<file path="src/rtl/csel_subtractor_seq.sv">
// csel_subtractor_seq: nibble-serial carry-select subtractor, diff = a - b - borrow_in.
// Optional macro CSEL_SUB_SAT_EN saturates diff on signed overflow.
`default_nettype none

module csel_subtractor_seq #(
  parameter int WIDTH = 16
) (
  input  logic             clk,
  input  logic             rst_n,
  input  logic             in_valid,
  output logic             in_ready,
  input  logic [WIDTH-1:0] a,
  input  logic [WIDTH-1:0] b,
  input  logic             borrow_in,
  output logic             out_valid,
  input  logic             out_ready,
  output logic [WIDTH-1:0] diff,
  output logic             borrow_out,
  output logic             overflow
);

  localparam int NIB  = WIDTH / 4;
  localparam int IDXW = (NIB > 1) ? $clog2(NIB) : 1;
  localparam logic [IDXW-1:0] LAST_IDX = IDXW'(NIB - 1);

  typedef enum logic [1:0] {
    IDLE = 2'd0,
    RUN  = 2'd1,
    DONE = 2'd2
  } state_t;

  state_t            state_q, state_d;
  logic [WIDTH-1:0]  a_q, a_d;
  logic [WIDTH-1:0]  b_q, b_d;
  logic [WIDTH-1:0]  diff_q, diff_d;
  logic [IDXW-1:0]   idx_q, idx_d;
  logic              bor_q, bor_d;
  logic              bout_q, bout_d;
  logic              ovf_q, ovf_d;

  logic [3:0] a_nib, b_nib;
  logic [4:0] d0, d1, sel;
  logic       ovf_calc;

  assign a_nib = a_q[4*idx_q +: 4];
  assign b_nib = b_q[4*idx_q +: 4];

  // Both borrow-in candidates are formed every cycle; the registered borrow picks one.
  assign d0  = {1'b0, a_nib} - {1'b0, b_nib};
  assign d1  = {1'b0, a_nib} - {1'b0, b_nib} - 5'd1;
  assign sel = bor_q ? d1 : d0;

  // Only meaningful on the last nibble, where sel[3] is the result MSB.
  assign ovf_calc = (a_q[WIDTH-1] ^ b_q[WIDTH-1]) & (sel[3] ^ a_q[WIDTH-1]);

  always_comb begin
    state_d = state_q;
    a_d     = a_q;
    b_d     = b_q;
    diff_d  = diff_q;
    idx_d   = idx_q;
    bor_d   = bor_q;
    bout_d  = bout_q;
    ovf_d   = ovf_q;
    case (state_q)
      IDLE: begin
        if (in_valid) begin
          a_d     = a;
          b_d     = b;
          bor_d   = borrow_in;
          idx_d   = '0;
          state_d = RUN;
        end
      end
      RUN: begin
        diff_d[4*idx_q +: 4] = sel[3:0];
        bor_d = sel[4];
        idx_d = idx_q + IDXW'(1);
        if (idx_q == LAST_IDX) begin
          idx_d   = '0;
          bout_d  = sel[4];
          ovf_d   = ovf_calc;
          state_d = DONE;
`ifdef CSEL_SUB_SAT_EN
          if (ovf_calc) begin
            diff_d = a_q[WIDTH-1] ? {1'b1, {(WIDTH-1){1'b0}}}
                                  : {1'b0, {(WIDTH-1){1'b1}}};
          end
`else
`endif
        end
      end
      DONE: begin
        if (out_ready) state_d = IDLE;
      end
      default: state_d = IDLE;
    endcase
  end

  always_ff @(posedge clk) begin
    if (!rst_n) begin
      state_q <= IDLE;
      a_q     <= '0;
      b_q     <= '0;
      diff_q  <= '0;
      idx_q   <= '0;
      bor_q   <= 1'b0;
      bout_q  <= 1'b0;
      ovf_q   <= 1'b0;
    end else begin
      state_q <= state_d;
      a_q     <= a_d;
      b_q     <= b_d;
      diff_q  <= diff_d;
      idx_q   <= idx_d;
      bor_q   <= bor_d;
      bout_q  <= bout_d;
      ovf_q   <= ovf_d;
    end
  end

  assign in_ready   = (state_q == IDLE);
  assign out_valid  = (state_q == DONE);
  assign diff       = diff_q;
  assign borrow_out = bout_q;
  assign overflow   = ovf_q;

endmodule

`default_nettype wire

</file>
<file path="config.mk">
export PLATFORM = asap7
export DESIGN_NAME = csel_subtractor_seq
export DESIGN_NICKNAME = d
export VERILOG_FILES = /design/src/rtl/csel_subtractor_seq.sv
export SDC_FILE = /design/constraint.sdc
export NUM_CORES = 1
export LEC_CHECK = 0
export BUFFER_PORTS_ARGS = -buffer_cell BUFx2_ASAP7_75t_R
export CAP_MARGIN = 20
export CORE_ASPECT_RATIO = 0.6
export CORE_MARGIN = 1.2
export CORE_UTILIZATION = 40
export CORNER = TC
export DETAILED_ROUTE_END_ITERATION = 8
export GPL_TIMING_DRIVEN = 0
export PLACE_DENSITY_LB_ADDON = 0.25
export SYNTH_ARGS = -nofsm -noshare
export SYNTH_HDL_FRONTEND = slang
export SYNTH_SLANG_ARGS = --single-unit
</file>
<file path="constraint.sdc">
# times in ps, capacitances in fF
create_clock -name clk -period 430 [get_ports clk]
set_input_delay 129 -clock clk [delete_from_list [all_inputs] [get_ports clk]]
set_output_delay 129 -clock clk [all_outputs]
set_load 1 [all_outputs]
</file>
Word-level counts from Yosys, hierarchy flattened
Cells that the tools add are included.
W data, S select, Z words.
- bits in registers: 55
- output and inout port bits: 20
- input bits: 37
- logic and storage cells: 42
- shift-type cells: 4
- reduce and logical (&&, ||, !) cells: 6
- add/sub/neg operators: 4
- bitwise operators: 3
- mux-type cells: 11
- equal/unequal tests: 6
- operators with widths (operator ; number):
    $neg A4 Y34 ; 1
    $shift A4 B34 Y16 const A ; 1
    $shiftx A4 B34 Y16 ; 1
    $shiftx A16 B5 Y4 ; 2
    $bwmux W16 ; 1
    $mux W2 ; 5
    $pmux W2 S3 ; 1
    $reduce_and A2 Y1 ; 3
    $mux W5 ; 1
    $sub A4 B4 Y5 ; 1
    $sub A5 B1 Y5 const B ; 1
    $eq A2 B2 Y1 const B ; 2
    $ne A2 B2 Y1 const B ; 2
    $pmux W2 S2 ; 1
    $reduce_and A3 Y1 ; 1
    $add A2 B1 Y2 const B ; 1
    $eq A2 B1 Y1 const B ; 1
    $logic_not A2 Y1 ; 1
    $ne A2 B1 Y1 const B ; 1
    $pmux W1 S2 ; 1
    $reduce_bool A2 Y1 ; 1
    $xor A1 B1 Y1 ; 2
    $and A1 B1 Y1 ; 1
    $mux W1 ; 1

Logic depth before layout (Yosys ltp)
Gate-level depths: netlist of the first run.
- depth after elaboration: 6
- gate-level depth with buffers: 11

Worst setup path before layout of the first run
OpenSTA, ideal clock, no wires.
- path kind: register to register
- start point: register idx_q[0]
- end point: register ovf_q (netlist: overflow)
- stages on the path, launching flop included: 12
- period minus slack after synthesis: 425.6 ps
- path slack: 4.4 ps
- required time: 410.1 ps
- arrival time: 405.7 ps
- library setup time: 19.9 ps
- path through: DFFHQNx1 > BUFx6f > NAND2x1 > OA211x2 > OA211x2 > AOI21x1 > MAJx2 > FAx1 > INVx1 > AND4x2 > OA211x2 > OA31x2
- cells in the longest elaborated chain, start to end: 6
- ends and longest elaborated chain (element ; line ; RTL):
    start: declaration ; 36 ; logic [IDXW-1:0] idx_q, idx_d;
    start signal: assignment ; 115 ; idx_q <= idx_d;
    $shiftx A16 B5 Y4, on equally long branches ; 45, 46 ;
    $sub A4 B4 Y5 ; 49, 50 ;
    $sub A5 B1 Y5 ; 50 ; assign d1 = {1'b0, a_nib} - {1'b0, b_nib} - 5'd1;
    $mux W5 ; 51 ; assign sel = bor_q ? d1 : d0;
    $xor A1 B1 Y1 ; 54 ; assign ovf_calc = (a_q[WIDTH-1] ^ b_q[WIDTH-1]) & (sel[3] ^ a_q[WIDTH-1]);
    $and A1 B1 Y1 ; 54 ;
    end signal: assignment ; 118 ; ovf_q <= ovf_d;
    end: declaration ; 39 ; logic ovf_q, ovf_d;
Several ways; a longest one is shown, not always the timed one.
A chain may end at the register's enable or synchronous reset.

Worst setup path in the final report of the first run
Ends and elaborated chain as after synthesis.

==> results of run 1 <==
cells by family after synthesis:
family                   after synthesis
adder cells (fa/ha/maj)                3
buffers and inverters                 60
AO/OA/AOI/OAI                        102
flip-flops                            55
XOR/XNOR                               4
AND/OR/NAND/NOR                       82
flip-flops by register name, indices dropped and copies added (netlist names):
name and cells:
bor_q 1, a_q 16, b_q 16, diff 16, state_q 2, idx_q 2, overflow 1, borrow_out 1
what timing repair did:
item                       CTS  global route
setup endpoints to repair    5             5
pin swaps                    1             5
setup buffers                2             7
resized for setup            2             2
cloned                       0             1
critical path: stages (launching register included):
cell      delay (ps)
DFFHQNx2          82
BUFx6f            29
NAND2x1            8
OA211x2           41
OA211x2           37
AOI21x1           18
MAJx2             29
FAx1              54
INVx1             18
AND4x2            42
OA211x2           29
OA31x2            26
cells in the final DEF (no fill, tap or decap), types with 2 or more instances in the layout:
| master | count |
|---|---|
| AOI21x1 | 3 |
| AO211x2 | 5 |
| OR2x2 | 2 |
| FAx1 | 2 |
| BUFx4 | 5 |
| AOI211x1 | 5 |
| DFFHQNx1 | 53 |
| OA31x2 | 2 |
| NAND2x1 | 46 |
| BUFx6f | 4 |
| BUFx2 | 72 |
| OAI22x1 | 2 |
| OA21x2 | 5 |
| AND2x2 | 8 |
| AND3x1 | 6 |
| OA211x2 | 57 |
| XNOR2x2 | 2 |
| OR3x1 | 7 |
| BUFx3 | 11 |
| AO21x1 | 21 |
| DFFHQNx2 | 2 |
| NOR2x1 | 8 |
| INVx1 | 34 |
| INVx2 | 3 |
routing by layer:
metal	share of wire	wire length, um	track usage	vias to the layer above
M2	0.48	445	0.186	1654
M6	0	0	0	0
M7	0	0	0	-
M1	-	-	-	1191
M4	0.085	79	0.0267	40
M3	0.40	370	0.117	160
M5	0.037	34	0.0206	0
through the flow:
stage | cells | worst slack (ps) | util
floorplan | 306 | 4.37 | -
global placement | 417 | -22.6 | 0.474
detailed placement | 417 | -27.3 | 0.474
CTS | 427 | 0.0531 | 0.488
global route | 435 | -8.46 | 0.496
finish | 435 | 3.94 | 0.496
how the worst min path moves through the flow:
stage                                  to                    start  depth (start not counted)
finish              idx_q[1]$_SDFFE_PN0P_  state_q[0]$_SDFFE_PN0P_                          2
global route        idx_q[1]$_SDFFE_PN0P_  state_q[0]$_SDFFE_PN0P_                          2
CTS                 idx_q[1]$_SDFFE_PN0P_  state_q[0]$_SDFFE_PN0P_                          2
detailed placement  diff[11]$_SDFFE_PN0P_    diff[11]$_SDFFE_PN0P_                          3
global placement     diff[3]$_SDFFE_PN0P_     diff[3]$_SDFFE_PN0P_                          3
floorplan           overflow$_SDFFE_PN0P_    overflow$_SDFFE_PN0P_                          2
power breakdown:
part	leakage, uW	internal [uW]	switching, uW
clock	0.00158	50.1	52.2
sequential	0.0124	164	8.15
combinational	0.0287	59.8	57.2
total	0.0427	274	118
layout make-up:
type | count | area [um^2]
Fill cell | 536 | 49.4
Multi-Input combinational cell | 191 | 21.1
Sequential cell | 55 | 16.1
Timing Repair Buffer | 65 | 4.88
Buffer | 23 | 2.08
Inverter | 37 | 1.66
Tap cell | 56 | 1.63
Clock buffer | 7 | 1.06
Clock inverter | 1 | 0.102
==> impl_results.md, run 1 <==
- Outcome: complete, no violations
- R2R cell count: 11
- Syn nets: 345
- Max-slew headroom: 0.621
- Synthesized instance count: 306
- Number of global-route vias before repair: 2848
- Peak supply drop: 0.00264 V
- Reg clk slew, reported paths: approximately 33 ps
- Max cap viols: 0
- Max-slew violation count: 0
- Critical path arrival: 476 ps
- H-tree Lvls: 2
- Worst-skew pair later-pin latency: a little over 60 ps
- Nets: 417
- Tot Pwr: 392 uW
- Core ar.: 98.0 um^2
- GP Congestion: 0.563
- Routed wire per std cell: 2.14 um
- RSZ-0062 raised after global routing: yes
- CP required: 480 ps
- Critical Path Sink: overflow$_SDFFE_PN0P_
- Async SR Flop Fraction: 0
- Max FO, Critical Path: 7
- Post-route DRC: 0
- Post-DP HPWL: 695 um
- Boundary pin count: 57
- Overflow after GRT: 0
- Pwr per Cell Area: 8060 nW/um^2
- Post-synth top cells: OA211x2, DFFHQNx1, NAND2x1
- Vias/cell: around 7.0
- Number of DRC markers in iteration 0: 50
- XOR/XNOR Fraction of Synth Area: 0.0161
- IO buf count: 55
- Row Count: 28
- Setup TNS: 0 ps
- Die X: about 15 um
- Die H: roughly 10 um
- Yosys synthesis warning count: 1
- CTS tree: done
- Root Driver: BUFx4
- Distinct cells, synth: 34
- Yosys top cell by area: DFFHQNx1
- Setup Crit Path Kind: register to register
- Routed vias: ~3000
- Design area: 48.6 um^2
- Largest net degree at the start of global routing: 18
- Synthesized cell area: a little over 40 um^2
- Critical Path End Type: register
- Starting Density: 0.417
- WHS: 75.0 ps
- FF-to-FF End: overflow$_SDFFE_PN0P_
- F_max: ~2300 MHz
- Setup violators final: 0
- Post-synthesis adder-cell area fraction: 0.0132
- Combinational family with the most area after synthesis: compound AO/OA/AOI/OAI gates
- Top-count cell post-synth: OA211x2
- Worst-margin pin slew: 121 ps
- R2r startpoint: idx_q[0]$_SDFFE_PN0P_
- Total Routed Length: 930 um
- Top cells by area, synth: DFFHQNx1, OA211x2, NAND2x1
- Final period util: 0.991
- 1st-pass router iterations: 3
- Worst Skew: 5.17 ps
- Area share of the largest cell type after synthesis: 0.393
- Compound-Gate Fraction of Synth Area: 0.306
- Antenna Cells: 0
- R2r setup slk: 4 ps
- Critical path origin: idx_q[0]$_SDFFE_PN0P_
- Share of cells above drive strength 1: 0.499
- Hold Crit Class: register to register
- Die area: 158 um^2
- Final hold viol count: 0
- Clock Path Buffers: 2
- Synth Flop Type: DFFHQNx1
- Cell Area, Placed: 46.5 um^2
- Num CTS Buffers: 5
- Simple-gate share of the synthesized area: 0.181
- CP Launch Type: register
- Synth Register Bits: 55
- Antenna Nets Post-Route: 0
- Min Clock Period, post-route: 426 ps
- First-pass GRT wire length: about 1.4 mm
- CTS sink count: 55
- Total global-route track usage: 0.0719
- Seq/Total Area, Yosys: 0.393
- Area delta synth->final: 19.0%
- P_leak: roughly 0.043 uW
- Syn Area/Cell: 0.133 um^2
- Cts hold-fix bufs: 0
Note: power is estimated with default switching activity, not from simulation.
==> run 2: changes to the inputs <==
Settings changed: PLACE_DENSITY set to 0.65, PLACE_DENSITY_LB_ADDON 0.25 to not set.
==> impl_results.md, run 2 (same netlist as run 1, synthesis figures left out) <==
- Max cap viols: 0 (unchanged)
- WL M3: 331 um (-11%)
- Final period util: 0.979 (-0.0123)
- Outcome: complete, no violations
- Worst-skew pair later-pin latency: 61 ps (about the same)
- Clock Path Buffers: 2 (unchanged)
- Area delta synth->final: 21.5%
- Max-slew headroom: 0.666 (+0.0457)
- Peak supply drop: 0.00213 V (-20%)
- Post-route M2 wirelength: 432 um (-2.9%)
- Num CTS Buffers: 5 (unchanged)
- Max-slew violation count: 0 (unchanged)
- Min Clock Period, post-route: 421 ps (-5.28 ps)
- Post-DP HPWL: 673 um (-3.2%)
- CP Launch Type: register
- Hold-critical path depth: 3 (+1)
- Reg clk slew, reported paths: 29 ps (-4 ps)
- Setup violators final: 0 (unchanged)
- Commonest non-fill, non-tap cell in the layout: BUFx2
- CP required: 479 ps (about the same)
- Root Driver: BUFx4
- Post-route DRC: 0 (unchanged)
- Critical Path End Type: register
- First-pass GRT wire length: 1.34 mm (-4.8%)
- Starting Density: 0.417 (unchanged)
- R2r setup slk: 9 ps (+5 ps)
- Largest net degree at the start of global routing: 16 (-2)
- R2r startpoint: idx_q[1]$_SDFFE_PN0P_
- Die area: 158 um^2 (unchanged)
- Tot Pwr: 373 uW (-4.8%)
- H-tree Lvls: 2 (unchanged)
- Total Routed Length: 892 um (-4.1%)
- Number of DRC markers in iteration 0: 92 (+84%)
- Total global-route track usage: 0.0685 (-0.00336)
- Wire length on M4: 93 um (+18%)
- Die X: 15.4 um (unchanged)
- Share of cells above drive strength 1: 0.513 (+0.0141)
- Boundary pin count: 57 (unchanged)
- Number of global-route vias before repair: 2670 (-6.3%)
- Setup Crit Path Kind: register to register
- CTS tree: done
- Core ar.: 98.0 um^2 (unchanged)
- GP Congestion: 0.574 (+2.0%)
- Routed vias: 3046 (+0.033%)
- DP Cell Count: 417 (unchanged)
- Worst-margin pin slew: 107 ps (-14.6 ps)
- Overflow after GRT: 0 (unchanged)
- Critical path arrival: 470 ps (-6 ps)
- Pwr per Cell Area: 7520 nW/um^2 (-6.7%)
- Vias/cell: 6.83 (-2.4%)
- 1st-pass router iterations: 2 (-1)
- Setup TNS: 0 ps (unchanged)
- FF-to-FF End: overflow$_SDFFE_PN0P_
- R2R cell count: 12 (+1)
- Final hold viol count: 0 (unchanged)
- Nets: 428 (+2.6%)
- P_leak: 0.0449 uW (+5.1%)
- Antenna Nets Post-Route: 0 (unchanged)
- Worst Hold Endpoint: diff[7]$_SDFFE_PN0P_
- Min-delay src: diff[7]$_SDFFE_PN0P_
- IO buf count: 55 (unchanged)
- Non-filler cells, final: 446 (+2.5%)
- F_max: 2380 MHz (+1.3%)
- Row Count: 28 (unchanged)
- Worst Skew: 5.07 ps (-0.0947 ps)
- Die H: 10.2 um (unchanged)
- CTS sink count: 55 (unchanged)
- Most frequent cells in the layout: BUFx2, OA211x2, DFFHQNx1
- Antenna Cells: 0 (unchanged)
- Hold Crit Class: register to register
- Routed wire per std cell: 2.00 um (-6.5%)
- Max FO, Critical Path: 9 (+2)
==> run 2: through the flow <==
stage | hold WS, ps | setup slack (ps) | cell area (um^2) | utilization
after floorplan | 74.4 | 4.37 | 40.8 | -
after global placement | 76.3 | -21.2 | 46.5 | 0.474
after detailed placement | 76.9 | -20.0 | 46.5 | 0.474
after CTS | 76.3 | 2.78 | 47.4 | 0.484
after global routing | 78.6 | -3.01 | 49.6 | 0.506
final | 76.1 | 9.22 | 49.6 | 0.506
==> run 2: how the worst max path moves through the flow <==
| stage | startpoint | end | slack [ps] | depth (start not counted) |
|---|---|---|---|---|
| after global placement | idx_q[0]$_SDFFE_PN0P_ | overflow$_SDFFE_PN0P_ | -21 | 11 |
| final | idx_q[1]$_SDFFE_PN0P_ | overflow$_SDFFE_PN0P_ | 9 | 12 |
| after detailed placement | idx_q[0]$_SDFFE_PN0P_ | overflow$_SDFFE_PN0P_ | -20 | 11 |
| after floorplan | idx_q[0]$_SDFFE_PN0P_ | overflow$_SDFFE_PN0P_ | 4 | 11 |
| after global routing | idx_q[1]$_SDFFE_PN0P_ | overflow$_SDFFE_PN0P_ | -3 | 12 |
| after CTS | idx_q[0]$_SDFFE_PN0P_ | overflow$_SDFFE_PN0P_ | 3 | 12 |
==> run 2: timing repair <==
action,in CTS,in global routing
resized for setup,2,8
setup buffers,1,21
hold endpoints to repair,0,0
hold buffers,0,0
pin swaps,1,8
setup endpoints to repair,5,2
==> run 2: critical path: stages (launching register included) <==
cell,delay [ps]
DFFHQNx2,75
INVx2,14
BUFx6f,22
OA211x2,44
OA221x2,41
AOI21x1,15
MAJx2,28
FAx1,41
BUFx3,25
INVx1,8
AND4x2,39
OA211x2,30
OA31x2,26
==> run 2: power breakdown <==
| group | switching [uW] | internal, uW | total, uW | leakage (uW) |
|---|---|---|---|---|
| logic | 56.0 | 62.7 | 119 | 0.0314 |
| registers | 7.46 | 164 | 172 | 0.0124 |
| clock network | 46.9 | 35.5 | 82.5 | 0.00104 |
| total | 110 | 263 | 373 | 0.0449 |
==> run 2: layout make-up <==
type / count / area [um^2]
buffer: 23 / 2.20
clock buffer: 8 / 0.860
fill: 496 / 48.4
inverter: 37 / 1.68
multi-input combinational: 191 / 21.1
sequential: 55 / 16.1
tap: 56 / 1.63
timing repair buffer: 76 / 6.02
==> run 2: routing by layer <==
metal | vias up | track usage | share of wire
M1 | 1212 | - | -
M2 | 1630 | 0.184 | 0.48
M3 | 172 | 0.102 | 0.37
M4 | 32 | 0.0279 | 0.10
M5 | 0 | 0.0217 | 0.039
M6 | 0 | 0 | 0
M7 | - | 0 | 0
==> run 3: changes to the inputs <==
Settings changed: MAX_ROUTING_LAYER set to M5.
==> impl_results.md, run 3 (same netlist as run 1, synthesis figures left out) <==
- Outcome: complete, no violations
- Reg clk slew, reported paths: 28 ps (about the same)
- CP Launch Type: register
- Critical Path End Type: register
- Routed vias: 3064 (+0.59%)
- Clock power share: 0.221 (about the same)
- Antenna Nets Post-Route: 0 (unchanged)
- CP required: 479 ps (about the same)
- Total global-route track usage: 0.0887 (+0.0202)
- Worst Skew: 5.11 ps (+0.0353 ps)
- Final hold viol count: 0 (unchanged)
- Final period util: 0.978 (about the same)
- R2r setup slk: 10 ps (about the same)
- Clock Path Buffers: 2 (unchanged)
- Peak supply drop: 0.00214 V (+0.67%)
- Worst-margin pin slew: 106 ps (-1.03 ps)
- Vias/cell: 6.89 (+0.82%)
- Num CTS Buffers: 5 (unchanged)
- WHS: 76.1 ps (+0.0350 ps)
- Commonest non-fill, non-tap cell in the layout: BUFx2
- Logic pwr share: 0.320 (about the same)
- Area delta synth->final: 21.4% (about the same)
- Tot Pwr: 374 uW (+0.29%)
- Critical path arrival: 469 ps (about the same)
- Switching share of total power: 0.297 (+0.00148)
- Antenna Cells: 0 (unchanged)
- Max cap viols: 0 (unchanged)
- Sequential cell area: 16.1 um^2 (unchanged)
- Largest net degree at the start of global routing: 16 (unchanged)
- Overflow after GRT: 0 (unchanged)
- GP Congestion: 0.648 (+13%)
- RSZ-0062 raised after global routing: yes
- Boundary pin count: 57 (unchanged)
- R2R cell count: 12 (unchanged)
- DP Cell Count: 417 (unchanged)
- Hold Crit Class: register to register
- Die X: 15.4 um (unchanged)
- Number of global-route vias before repair: 2668 (-0.075%)
- Critical path origin: idx_q[1]$_SDFFE_PN0P_
- Most frequent cells in the layout: BUFx2, OA211x2, DFFHQNx1
- Post-route DRC: 0 (unchanged)
- Critical Path Sink: overflow$_SDFFE_PN0P_
- Area of the multi-input gates: 21.1 um^2 (unchanged)
- 1st-pass router iterations: 4 (+2)
- Max-slew headroom: 0.670 (+0.00321)
- R2r startpoint: idx_q[1]$_SDFFE_PN0P_
- Non-filler cells, final: 445 (-0.22%)
- Min Clock Period, post-route: 420 ps (-0.378 ps)
- Cts hold-fix bufs: 0 (unchanged)
- H-tree Lvls: 2 (unchanged)
- Routed wire per std cell: 2.01 um (+0.56%)
- CTS sink count: 55 (unchanged)
- Root Driver: BUFx4
- Worst-skew pair later-pin latency: 61 ps (about the same)
- FF-to-FF End: overflow$_SDFFE_PN0P_
- CTS tree: done
- Setup violators final: 0 (unchanged)
- Max-slew violation count: 0 (unchanged)
- IO buf count: 55 (unchanged)
- P_leak: 0.0448 uW (-0.34%)
- Number of DRC markers in iteration 0: 83 (-9.8%)
- Nets: 427 (-0.23%)
- Setup ws final: 9.60 ps (+0.378 ps)
- Switching Power: 111 uW (+0.80%)
- Design area: 49.5 um^2 (about the same)
- Max FO, Critical Path: 10 (+1)
- Fillers: 495 (-0.20%)
- Row Count: 28 (unchanged)
- First-pass GRT wire length: 1.34 mm (-0.30%)
- Starting Density: 0.417 (unchanged)
- Setup Crit Path Kind: register to register
- Share of cells above drive strength 1: 0.514 (+0.00132)
- Die area: 158 um^2 (unchanged)
- Internal: 263 uW (about the same)
- Post-DP HPWL: 673 um (unchanged)
- Total Routed Length: 895 um (+0.34%)
- Cell Area, Placed: 46.5 um^2 (unchanged)
- F_max: 2380 MHz (about the same)
- Sequential power share: 0.459 (about the same)
- Pwr per Cell Area: 7550 nW/um^2 (+0.38%)
- Worst slack at placement: -20.1 ps (-0.0666 ps)
- Die H: 10.2 um (unchanged)
- Core ar.: 98.0 um^2 (unchanged)
## run 3: cell types whose count changed in the layout (fill, tap and decap cells not counted), sizes merged
cell / change
BUF: -1
## run 3: layout make-up
type | count | area share
Multi-Input combinational cell | 191 | 0.426
Sequential cell | 55 | 0.324
Timing Repair Buffer | 75 | 0.120
Tap cell | 56 | 0.0330
Inverter | 37 | 0.0341
Buffer | 23 | 0.0444
Clock buffer | 8 | 0.0174
## run 3: worst min-delay path by stage
stage	from	end	slack, ps	depth (start not counted)
2_1_floorplan	overflow$_SDFFE_PN0P_	overflow$_SDFFE_PN0P_	74	2
3_3_place_gp	diff[11]$_SDFFE_PN0P_	diff[11]$_SDFFE_PN0P_	76	3
3_5_place_dp	diff[3]$_SDFFE_PN0P_	diff[3]$_SDFFE_PN0P_	77	3
4_1_cts	state_q[0]$_SDFFE_PN0P_	idx_q[1]$_SDFFE_PN0P_	76	2
5_1_grt	overflow$_SDFFE_PN0P_	overflow$_SDFFE_PN0P_	79	2
6_report	diff[7]$_SDFFE_PN0P_	diff[7]$_SDFFE_PN0P_	76	3
## run 3: repair_timing
item | CTS | global route
gates resized for setup | 2 | 9
setup buffers | 1 | 19
setup endpoints to repair | 5 | 4
pin swaps | 1 | 8
## run 3: per-layer routing
layer	wire (um)	global-route usage
M7	0	-
M6	0	-
M5	40	0.0239
M4	83	0.0240
M3	328	0.100
M2	443	0.187
## run 3: worst max-delay path, cell delays in order, from the launching register on
cell	delay [ps]
DFFHQNx2	75
INVx2	14
BUFx6f	23
OA211x2	44
OA221x2	41
AOI21x1	15
MAJx2	28
FAx1	41
BUFx3	26
INVx2	7
AND4x2	38
OA211x2	29
OA31x2	26
## run 3: per-stage QoR
| step | setup TNS (ps) | util |
|---|---|---|
| floorplan | 0 | - |
| global placement | -24.7 | 0.474 |
| detailed placement | -20.1 | 0.474 |
| CTS | 0 | 0.484 |
| global route | -4.45 | 0.506 |
| finish | 0 | 0.506 |
## run 3: power by group through the flow
stage | logic, uW | clock network, uW | registers (uW)
after CTS | 110 | 82.9 | 172
after global routing | 126 | 87.4 | 172
final | 120 | 82.7 | 172
after floorplan | 88.9 | 0 | 177
after detailed placement | 107 | 0 | 178
after global placement | 107 | 0 | 178
